### src/rtl/rpi_irq_pkg.sv
// Shared types and default sizing for the Raspberry Pi interrupt-clock generator.
package rpi_irq_pkg;

    typedef enum logic [1:0] {
        IDLE = 2'd0,
        HIGH = 2'd1,
        LOW  = 2'd2,
        DONE = 2'd3
    } chan_state_t;

    localparam int DEF_CHANNELS = 4;
    localparam int DEF_DIV_W    = 8;
    localparam int DEF_CNT_W    = 8;

endpackage

### src/rtl/rpi_irq_clk_gen_if.sv
// Request/config side and Pi GPIO side of the interrupt-clock generator.
interface rpi_irq_clk_gen_if
    import rpi_irq_pkg::*;
#(
    parameter int CHANNELS = DEF_CHANNELS,
    parameter int DIV_W    = DEF_DIV_W,
    parameter int CNT_W    = DEF_CNT_W
);

    logic [DIV_W-1:0]    half_period;
    logic [CNT_W-1:0]    burst_len;
    logic [CHANNELS-1:0] irq_en;
    logic [CHANNELS-1:0] irq_ack;
    logic [CHANNELS-1:0] clk_out;
    logic [CHANNELS-1:0] busy;
    logic [CHANNELS-1:0] done;

    modport master (
        output half_period, burst_len, irq_en, irq_ack,
        input  clk_out, busy, done
    );

    modport slave (
        input  half_period, burst_len, irq_en, irq_ack,
        output clk_out, busy, done
    );

endinterface

### src/rtl/rpi_irq_chan.sv
// One interrupt-clock channel: start-edge detect, ack synchroniser, FSM and counters.
//   state | meaning
//   IDLE  | waiting for a rising edge on irq_en, clk_out=0
//   HIGH  | high phase of a period, clk_out=1
//   LOW   | low phase of a period, clk_out=0
//   DONE  | burst finished, done=1 until the Pi acknowledges
module rpi_irq_chan
    import rpi_irq_pkg::*;
#(
    parameter int DIV_W = DEF_DIV_W,
    parameter int CNT_W = DEF_CNT_W
) (
    input  logic             clk_in,
    input  logic             rst_n,
    input  logic [DIV_W-1:0] half_period,
    input  logic [CNT_W-1:0] burst_len,
    input  logic             irq_en,
    input  logic             irq_ack,
    output logic             clk_out,
    output logic             busy,
    output logic             done
);

    localparam logic [DIV_W-1:0] PHASE_ONE = DIV_W'(1);
    localparam logic [CNT_W-1:0] PULSE_ONE = CNT_W'(1);

    chan_state_t      state, state_nxt;
    logic [DIV_W-1:0] phase_cnt, phase_nxt;
    logic [DIV_W-1:0] h_lat, h_nxt;
    logic [CNT_W-1:0] pulse_cnt, pulse_nxt;
    logic [CNT_W-1:0] b_lat, b_nxt;
    logic             en_prev;
    logic             ack_meta;
    logic             ack_s;
    logic             start;
    logic             phase_end;

    assign start     = irq_en & ~en_prev;
    assign phase_end = (phase_cnt == PHASE_ONE);

    always_ff @(posedge clk_in) begin
        if (!rst_n) begin
            state     <= IDLE;
            phase_cnt <= '0;
            pulse_cnt <= '0;
            h_lat     <= '0;
            b_lat     <= '0;
            en_prev   <= 1'b0;
            ack_meta  <= 1'b0;
            ack_s     <= 1'b0;
        end else begin
            state     <= state_nxt;
            phase_cnt <= phase_nxt;
            pulse_cnt <= pulse_nxt;
            h_lat     <= h_nxt;
            b_lat     <= b_nxt;
            en_prev   <= irq_en;
            ack_meta  <= irq_ack;
            ack_s     <= ack_meta;
        end
    end

    always_comb begin
        state_nxt = state;
        phase_nxt = phase_cnt;
        pulse_nxt = pulse_cnt;
        h_nxt     = h_lat;
        b_nxt     = b_lat;
        unique case (state)
            IDLE: begin
                // a synchronised ack in the same cycle suppresses the start
                if (start && !ack_s) begin
                    state_nxt = HIGH;
                    h_nxt     = (half_period == '0) ? PHASE_ONE : half_period;
                    b_nxt     = burst_len;
                    phase_nxt = h_nxt;
                    pulse_nxt = PULSE_ONE;
                end
            end
            HIGH: begin
                if (ack_s) begin
                    state_nxt = IDLE;
                end else if (phase_end) begin
                    state_nxt = LOW;
                    phase_nxt = h_lat;
                end else begin
                    phase_nxt = phase_cnt - PHASE_ONE;
                end
            end
            LOW: begin
                if (ack_s) begin
                    state_nxt = IDLE;
                end else if (phase_end) begin
                    phase_nxt = h_lat;
                    if (b_lat == '0) begin
                        state_nxt = irq_en ? HIGH : IDLE;
                    end else if (pulse_cnt < b_lat) begin
                        state_nxt = HIGH;
                        pulse_nxt = pulse_cnt + PULSE_ONE;
                    end else begin
                        state_nxt = DONE;
                    end
                end else begin
                    phase_nxt = phase_cnt - PHASE_ONE;
                end
            end
            DONE: begin
                if (ack_s) begin
                    state_nxt = IDLE;
                end
            end
            default: state_nxt = IDLE;
        endcase
    end

    always_comb begin
        clk_out = (state == HIGH);
        busy    = (state == HIGH) || (state == LOW);
        done    = (state == DONE);
    end

endmodule

### src/rtl/rpi_irq_clk_gen.sv
// Multi-channel interrupt-clock generator; config inputs fan out, each channel latches its own copy.
module rpi_irq_clk_gen
    import rpi_irq_pkg::*;
#(
    parameter int CHANNELS = DEF_CHANNELS,
    parameter int DIV_W    = DEF_DIV_W,
    parameter int CNT_W    = DEF_CNT_W
) (
    input  logic               clk_in,
    input  logic               rst_n,
    rpi_irq_clk_gen_if.slave   bus
);

    logic [CHANNELS-1:0] clk_out_w;
    logic [CHANNELS-1:0] busy_w;
    logic [CHANNELS-1:0] done_w;

    for (genvar i = 0; i < CHANNELS; i++) begin : g_chan
        rpi_irq_chan #(
            .DIV_W (DIV_W),
            .CNT_W (CNT_W)
        ) u_chan (
            .clk_in      (clk_in),
            .rst_n       (rst_n),
            .half_period (bus.half_period),
            .burst_len   (bus.burst_len),
            .irq_en      (bus.irq_en[i]),
            .irq_ack     (bus.irq_ack[i]),
            .clk_out     (clk_out_w[i]),
            .busy        (busy_w[i]),
            .done        (done_w[i])
        );
    end

    assign bus.clk_out = clk_out_w;
    assign bus.busy    = busy_w;
    assign bus.done    = done_w;

endmodule

### src/flat_wrapper.sv
// flat-port wrapper written by rule: the top's interface ports become plain ports
module rpi_irq_clk_gen_flat import rpi_irq_pkg::*;
#(
    parameter int CHANNELS = DEF_CHANNELS,
    parameter int DIV_W    = DEF_DIV_W,
    parameter int CNT_W    = DEF_CNT_W
)
  (clk_in, rst_n, bus_half_period, bus_burst_len, bus_irq_en, bus_irq_ack, bus_clk_out, bus_busy, bus_done);
  rpi_irq_clk_gen_if #(.CHANNELS(CHANNELS), .DIV_W(DIV_W), .CNT_W(CNT_W)) bus_i ();
  input  logic clk_in;
  input  logic rst_n;
  input wire logic [$bits(bus_i.half_period)-1:0] bus_half_period;
  input wire logic [$bits(bus_i.burst_len)-1:0] bus_burst_len;
  input wire logic [$bits(bus_i.irq_en)-1:0] bus_irq_en;
  input wire logic [$bits(bus_i.irq_ack)-1:0] bus_irq_ack;
  output wire logic [$bits(bus_i.clk_out)-1:0] bus_clk_out;
  output wire logic [$bits(bus_i.busy)-1:0] bus_busy;
  output wire logic [$bits(bus_i.done)-1:0] bus_done;
  assign bus_i.half_period = bus_half_period;
  assign bus_i.burst_len = bus_burst_len;
  assign bus_i.irq_en = bus_irq_en;
  assign bus_i.irq_ack = bus_irq_ack;
  assign bus_clk_out = bus_i.clk_out;
  assign bus_busy = bus_i.busy;
  assign bus_done = bus_i.done;
  rpi_irq_clk_gen #(.CHANNELS(CHANNELS), .DIV_W(DIV_W), .CNT_W(CNT_W)) u_core (.clk_in(clk_in), .rst_n(rst_n), .bus(bus_i));
endmodule
### config.mk
export PLATFORM = asap7
export DESIGN_NAME = rpi_irq_clk_gen_flat
export DESIGN_NICKNAME = d
export VERILOG_FILES = /design/src/rtl/rpi_irq_pkg.sv /design/src/rtl/rpi_irq_clk_gen_if.sv /design/src/rtl/rpi_irq_chan.sv /design/src/rtl/rpi_irq_clk_gen.sv /design/src/flat_wrapper.sv
export SDC_FILE = /design/constraint.sdc
export NUM_CORES = 1
export LEC_CHECK = 0
export ABC_CLOCK_PERIOD_IN_PS = 690
export BUFFER_PORTS_ARGS = -buffer_cell BUFx4_ASAP7_75t_R
export CORE_ASPECT_RATIO = 1.1
export CORE_MARGIN = 2
export CORE_UTILIZATION = 30
export CORNER = WC
export CTS_BUF_LIST = BUFx8_ASAP7_75t_R BUFx16f_ASAP7_75t_R
export DETAILED_ROUTE_END_ITERATION = 8
export MAX_ROUTING_LAYER = M5
export PLACE_DENSITY_LB_ADDON = 0.25
export SLEW_MARGIN = 20
export SYNTH_ARGS = -nofsm -noshare
export SYNTH_HDL_FRONTEND = slang
export SYNTH_SLANG_ARGS = --single-unit
### constraint.sdc
# times in ps, capacitances in fF
create_clock -name clk_in -period 690 [get_ports clk_in]
set_input_delay 34.5 -clock clk_in [delete_from_list [all_inputs] [get_ports clk_in]]
set_output_delay 34.5 -clock clk_in [all_outputs]
set_load 0.5 [all_outputs]
==> results of run 1 <==
## worst max-delay path by stage
stage | slack, ps | end | depth (start not counted) | startpoint
after floorplan | 202 | u_core.g_chan[1].u_chan.pulse_cnt[6] | 9 | u_core.g_chan[1].u_chan.phase_cnt[3]
after global placement | 180 | u_core.g_chan[3].u_chan.phase_cnt[6] | 5 | u_core.g_chan[3].u_chan.state[0]
after detailed placement | 169 | u_core.g_chan[3].u_chan.phase_cnt[6] | 5 | u_core.g_chan[3].u_chan.state[1]
after CTS | 161 | u_core.g_chan[3].u_chan.phase_cnt[6] | 5 | u_core.g_chan[3].u_chan.state[1]
after global routing | 136 | u_core.g_chan[3].u_chan.phase_cnt[6] | 5 | u_core.g_chan[3].u_chan.state[1]
final | 156 | u_core.g_chan[3].u_chan.phase_cnt[6] | 5 | u_core.g_chan[3].u_chan.state[1]
## metal layers
metal	wire length [microns]	track usage (%)	part of all wire [%]
M5	99	1.95	3.5
M4	135	0.915	4.8
M2	1190	12.8	42
M7	0	-	0
M6	0	-	0
M3	1390	11.2	49
## cell usage after synthesis (11+ instances only)
cell type / n
AND5x1: 11
OA21x2: 46
AOI21x1: 23
AO221x1: 23
DFFHQNx1: 148
AND3x1: 45
INVx1: 107
OR3x1: 22
BUFx2: 150
NOR2x1: 29
OR2x2: 21
AND4x1: 22
AND2x2: 41
AO32x1: 29
AO21x1: 88
OA211x2: 109
NAND2x1: 61
XNOR2x2: 18
## per-stage QoR
step	hold WS (ps)	total power, uW	std cells	worst slack, ps
global route	0.158	895	1161	136
global placement	72.5	616	1100	180
detailed placement	73.9	616	1100	169
CTS	0.0917	870	1161	161
floorplan	44.1	600	1056	202
finish	5.40	867	1161	156
## layout make-up
| cell class | instances | area, sq um |
|---|---|---|
| Clock buffer | 21 | 6.44 |
| Clock inverter | 11 | 0.802 |
| Fill cell | 1908 | 284 |
| Inverter | 107 | 4.68 |
| Multi-Input combinational cell | 640 | 67.8 |
| Sequential cell | 148 | 43.2 |
| Tap cell | 158 | 4.61 |
| Timing Repair Buffer | 76 | 6.68 |
## where the power goes
group | switching (uW) | internal [uW] | total, uW
registers | 40.6 | 258 | 299
clock network | 91.6 | 161 | 253
logic | 143 | 171 | 315
## flip-flops by register name, summed over array words and instances (netlist names)
| name | count |
|---|---|
| u_core.g_chan.u_chan.ack_s | 4 |
| u_core.g_chan.u_chan.state | 8 |
| u_core.g_chan.u_chan.phase_cnt | 32 |
| u_core.g_chan.u_chan.ack_meta | 4 |
| u_core.g_chan.u_chan.b_lat | 32 |
| u_core.g_chan.u_chan.pulse_cnt | 32 |
| u_core.g_chan.u_chan.en_prev | 4 |
| u_core.g_chan.u_chan.h_lat | 32 |
## critical path, stage by stage (launching register included)
cell and delay [ps]:
DFFHQNx1 121, AND2x2 94, AND2x2 59, AO21x1 98
OA211x2 102, OA21x2 38
## cell families after synthesis
kind of cell / Yosys count / share of synthesized area, %
AO/OA/AOI/OAI: 355 / 31.5
XOR/XNOR: 20 / 2.54
adder cells (fa/ha/maj): 3 / 0.308
buffers and inverters: 268 / 13.1
flip-flops: 148 / 33.8
AND/OR/NAND/NOR: 262 / 18.8
## what timing repair did
item                                    CTS  global route
hold endpoints to repair                 48             0
hold buffers                             29             0
endpoints found under the setup margin    0             0
==> impl_metrics.py, run 1 <==
metrics = {
    "sta": {
        "worst-slew-pin-transition_ps": 208,
        "grt_setup_unrepaired": "no",
        "tns_ps": 0,
        "finalWorstPathRequiredPeriod_ps": 534,
        "final_hold_viol_count": 0,
        "period_utilization_post_route_pct": 77.4,
        "final.setup_skew_ps": 9.09,
        "slew-limit-headroom_pct": 34.9,
        "final-max-slew-violation-count": 0,
        "setup_viol_count_final": 0,
        "maximum_achievable_frequency_mhz": 1870,
    },
    "final_layout": {
        "postLayoutCoreUtil_pct": 32.1,
        "drive_gt1_share_pct": 35.7,
        "layout_area_growth_over_synthesis_pct": 5.11,
        "layout.cells.most_common": "DFFHQNx1",
        "n_antenna_cell": 0,
        "layout_nets": 1016,
        "mostFrequentLayoutCells": "DFFHQNx1 (148), OA211x2 (109), INVx1 (108), AO21x1 (88), NAND2x1 (61)",
        "post-route-cell-area_sq_um": 134,
    },
    "clock_network": {
        "setup_bufs_post_cts": 0,
        "clock-root-buffer": "BUFx8",
        "postCtsResizedCells": 0,
        "cts.path.max_buffers": 2,
        "cts_tree": "built",
        "clkSlewWorstSetupHoldPaths_ps": 19,
        "clock_tree.htree_level_count": 4,
        "insertion_delay_ps": 114,
        "clkSinkCount": 148,
        "num_cts_buffers": 17,
    },
    "global_routing": {
        "first_pass_grt_wire_length_microns": 4320,
        "grt_pass1_vias": 8030,
        "grt_remaining_overflow": 0,
        "grt_start_max_net_pins": 58,
        "grt.total_usage_pct": 7.21,
    },
    "power_and_ir_drop": {
        "power_density_of_the_placed_cells_mw_per_mm2": 6460,
        "p_leak_uw": 1.60,
        "vdd_ir_max_v": 0.00206,
    },
    "detailed_routing": {
        "drt.antenna.violating_nets": 0,
        "drc_violation_count_after_routing": 0,
        "avgViaCountPerCell": 7.78,
        "wire_per_inst_microns": 2.43,
        "first_iter_violations": 279,
        "drtPass1Iterations": 4,
        "postRouteWirelength_microns": 2820,
        "vias": 9032,
    },
    "synth": {
        "ys_warn_count": 1,
        "yosysTopAreaCellShare_pct": 33.8,
        "synth_largest_area_cell": "DFFHQNx1",
        "asyncSetResetFlopFracSynth_pct": 0,
        "mappedNetlistNets": 1082,
        "synth.cell_area_sq_um": 128,
        "synth_flop_cell": "DFFHQNx1",
        "top_cells_by_area_in_the_synthesized_netlist": "DFFHQNx1 (34%), OA211x2 (10%), BUFx2 (8.6%)",
        "synth_seq_area_share_pct": 33.8,
        "per_instance_average_area_after_synthesis_sq_um": 0.121,
        "netlist_instances": 1056,
        "post_synth_num_cell_types": 36,
        "ys_ff_latch": 148,
    },
    "worst_hold_path": {
        "worst_hold_path.endpoint": "u_core.g_chan[1].u_chan.h_lat[3]",
        "hold_path.startpoint": "bus_half_period[3]",
        "hold-path-cell-count": 2,
        "hold_path_class": "input port to flop",
    },
    "place": {
        "placement.io_buffers": 37,
        "hpwlAfterDp_microns": 1940,
        "postPlaceCellArea_sq_um": 125,
        "finalWeightedCongestion": 0.610,
    },
    "run": {
        "max_cap_viol_count": 0,
    },
    "die": {
        "floorplan.die.height_microns": 25.6,
        "design.die.area_sq_um": 607,
        "dieWidth_microns": 23.7,
        "core_area_sq_um": 418,
        "boundaryPins": 38,
        "number_of_cell_rows": 79,
        "initial_utilization_pct": 30.5,
    },
    "critical_path": {
        "required_time_of_the_critical_path_ps": 792,
        "critical_path.reg2reg.endpoint": "u_core.g_chan[3].u_chan.phase_cnt[6]",
        "cp-end-kind": "flop",
        "regToRegStartpoint": "u_core.g_chan[3].u_chan.state[1]",
        "timing.reg2reg.worst_path_depth": 5,
        "timing.setup.critical_path_class": "flop to flop",
        "critical_path_peak_fanout": 24,
        "cp-start-kind": "flop",
        "arrival_ps": 636,
        "reg2reg_slack_ps": 156,
    },
    "run_status": {
        "outcome": "completed",
    },
}
(Power assumes the default switching activity.)
==> run 2: changes to the inputs <==
Settings changed: ABC_CLOCK_PERIOD_IN_PS 690 to 450.
Clock period 690 ps to 450 ps, I/O delays scaled along.
==> impl_metrics.py, run 2 (same netlist as run 1, synthesis figures left out) <==
metrics = {
    "run_status": {
        "outcome": "complete, but fails checks",
        "failed_checks": "negative setup slack",
    },
    "power_and_ir_drop": {
        "cellInternalPower_uw": 954,
        "fraction_of_power_consumed_by_sequential_logic_pct": 31.1,
        "power.switching_uw": 447,
        "p_leak_uw": 1.79,
        "vdd_ir_max_v": 0.00349,
        "power_density_of_the_placed_cells_mw_per_mm2": 9710,
        "netSwitchingFraction_pct": 31.9,
        "combPwrFrac_pct": 40.4,
        "clock_power_share_pct": 28.5,
    },
    "place": {
        "finalWeightedCongestion": 0.593,
        "placement.io_buffers": 37,
        "hpwlAfterDp_microns": 2070,
    },
    "final_layout": {
        "n_antenna_cell": 0,
        "fillerInstances": 2024,
        "layout_nets": 1136,
        "drive_gt1_share_pct": 43.3,
        "mostFrequentLayoutCells": "DFFHQNx1 (147), BUFx2 (145), OA211x2 (109), INVx1 (107), AO21x1 (87)",
        "layout_area_growth_over_synthesis_pct": 13.2,
        "layout.cells.most_common": "DFFHQNx1",
        "postLayoutCoreUtil_pct": 34.5,
    },
    "detailed_routing": {
        "wire_per_inst_microns": 2.32,
        "drc_violation_count_after_routing": 0,
        "drt.antenna.violating_nets": 0,
        "postRouteWirelength_microns": 2980,
        "first_iter_violations": 234,
        "route.layer.m2.wl_microns": 1210,
        "wl_m4_microns": 172,
        "vias": 9532,
        "drtPass1Iterations": 4,
        "detailroute.wirelength.m3_microns": 1520,
        "avgViaCountPerCell": 7.44,
    },
    "critical_path": {
        "arrival_ps": 558,
        "required_time_of_the_critical_path_ps": 555,
        "crit_path_max_incr_delay_ps": 96,
        "critical_path_peak_fanout": 5,
        "cp-end-kind": "flop",
        "critical_path.most_common_cell": "AO32x1",
        "cell_by_cell_trace_of_the_critical_path": "XNOR2x1, AND2x2, AO32x1, OR5x1, OA21x2, AO21x1, AO32x1",
        "timing.setup.critical_path_class": "flop to flop",
        "critical_path.slowest_cell": "DFFHQNx1",
        "cp-start-kind": "flop",
    },
    "sta": {
        "final_hold_viol_count": 0,
        "worst-slew-pin-transition_ps": 146,
        "post-route-worst-setup-slack_ps": -2.91,
        "period_utilization_post_route_pct": 101,
        "maximum_achievable_frequency_mhz": 2210,
        "setup_viol_count_final": 1,
        "slew-limit-headroom_pct": 54.2,
        "finalWorstPathRequiredPeriod_ps": 453,
        "grt_setup_unrepaired": "yes",
        "final-max-slew-violation-count": 0,
        "whs_ps": 3.47,
        "final.setup_skew_ps": 8.73,
    },
    "global_routing": {
        "grt_remaining_overflow": 0,
        "grt.total_usage_pct": 7.56,
        "grt_pass1_vias": 8720,
        "grt_start_max_net_pins": 43,
        "first_pass_grt_wire_length_microns": 4500,
    },
    "die": {
        "dieWidth_microns": 23.7,
        "design.die.area_sq_um": 607,
        "boundaryPins": 38,
        "floorplan.die.height_microns": 25.6,
        "initial_utilization_pct": 30.5,
        "core_area_sq_um": 418,
        "number_of_cell_rows": 79,
    },
    "clock_network": {
        "clock_tree.htree_level_count": 4,
        "num_cts_buffers": 17,
        "cts.path.max_buffers": 2,
        "clock-root-buffer": "BUFx8",
        "cts_tree": "built",
        "insertion_delay_ps": 115,
        "clkSinkCount": 148,
        "clkSlewWorstSetupHoldPaths_ps": 20,
    },
    "run": {
        "max_cap_viol_count": 0,
    },
    "worst_hold_path": {
        "hold_path_class": "input port to flop",
    },
}
[run 2: cell types whose count changed in the layout (fill, tap and decap cells not counted), sizes merged]
cell	previous run	this run
OA21	46	48
INV	118	117
BUF	97	214
AOI21	23	24
CKINVDC	0	1
[run 2: per-stage QoR]
step | worst slack (ps) | instance area [sq um] | power [uW] | std cells | setup TNS (ps)
2_1_floorplan | -20.8 | 128 | 925 | 1056 | -171
3_3_place_gp | 1.88 | 133 | 997 | 1205 | 0
3_5_place_dp | -0.828 | 133 | 996 | 1205 | -0.828
4_1_cts | -5.21 | 144 | 1400 | 1274 | -5.21
5_1_grt | -15.1 | 144 | 1450 | 1281 | -48.8
6_report | -2.91 | 144 | 1400 | 1281 | -2.91
[run 2: layout make-up]
cell class / count / area, sq um / area share (%)
well taps: 158 / 4.61 / 3.19
inverters: 107 / 4.69 / 3.25
flip-flops and latches: 148 / 43.2 / 29.9
multi-input cells: 643 / 68.8 / 47.6
clock buffers: 21 / 6.44 / 4.46
clock inverters: 11 / 1.24 / 0.858
repair buffers: 193 / 15.5 / 10.7
[run 2: worst paths after layout]
path,start,end,slack (ps),cells past startpoint
max,u_core.g_chan[0].u_chan.b_lat[7],u_core.g_chan[0].u_chan.pulse_cnt[5],-3,7
min,rst_n,u_core.g_chan[2].u_chan.pulse_cnt[4],3,3
min reg2reg,u_core.g_chan[1].u_chan.ack_meta,u_core.g_chan[1].u_chan.ack_s,67,1
max reg2reg,u_core.g_chan[0].u_chan.b_lat[7],u_core.g_chan[0].u_chan.pulse_cnt[5],-3,7
[run 2: per-layer routing]
metal	global-route usage, %	part of all wire (%)
M7	-	0
M6	-	0
M5	1.70	2.3
M4	0.991	5.8
M3	12.4	51
M2	12.9	41
[run 2: power by group through the flow]
stage | Combinational (uW) | Sequential [uW] | Clock, uW
after floorplan | 475 | 450 | 0
after global placement | 551 | 446 | 0
after detailed placement | 550 | 446 | 0
after CTS | 559 | 436 | 406
after global routing | 596 | 440 | 415
final | 567 | 436 | 399
[run 2: critical path, delay by kind of cell, from the launching register on]
family / cells / cell delay [ps]
AND/OR/NAND/NOR: 2 / 114
AO/OA/AOI/OAI: 4 / 190
flip-flops: 1 / 96
XOR/XNOR: 1 / 40
[run 2: what timing repair did]
| action | 4_1_cts | 5_1_grt |
|---|---|---|
| pin swaps | 1 | 15 |
| endpoints found under the setup margin | 6 | 23 |
| hold endpoints to repair | 67 | 0 |
| resized for setup | 1 | 4 |
| setup buffers | 2 | 5 |
| hold buffers | 34 | 0 |
| gates cloned | 1 | 2 |
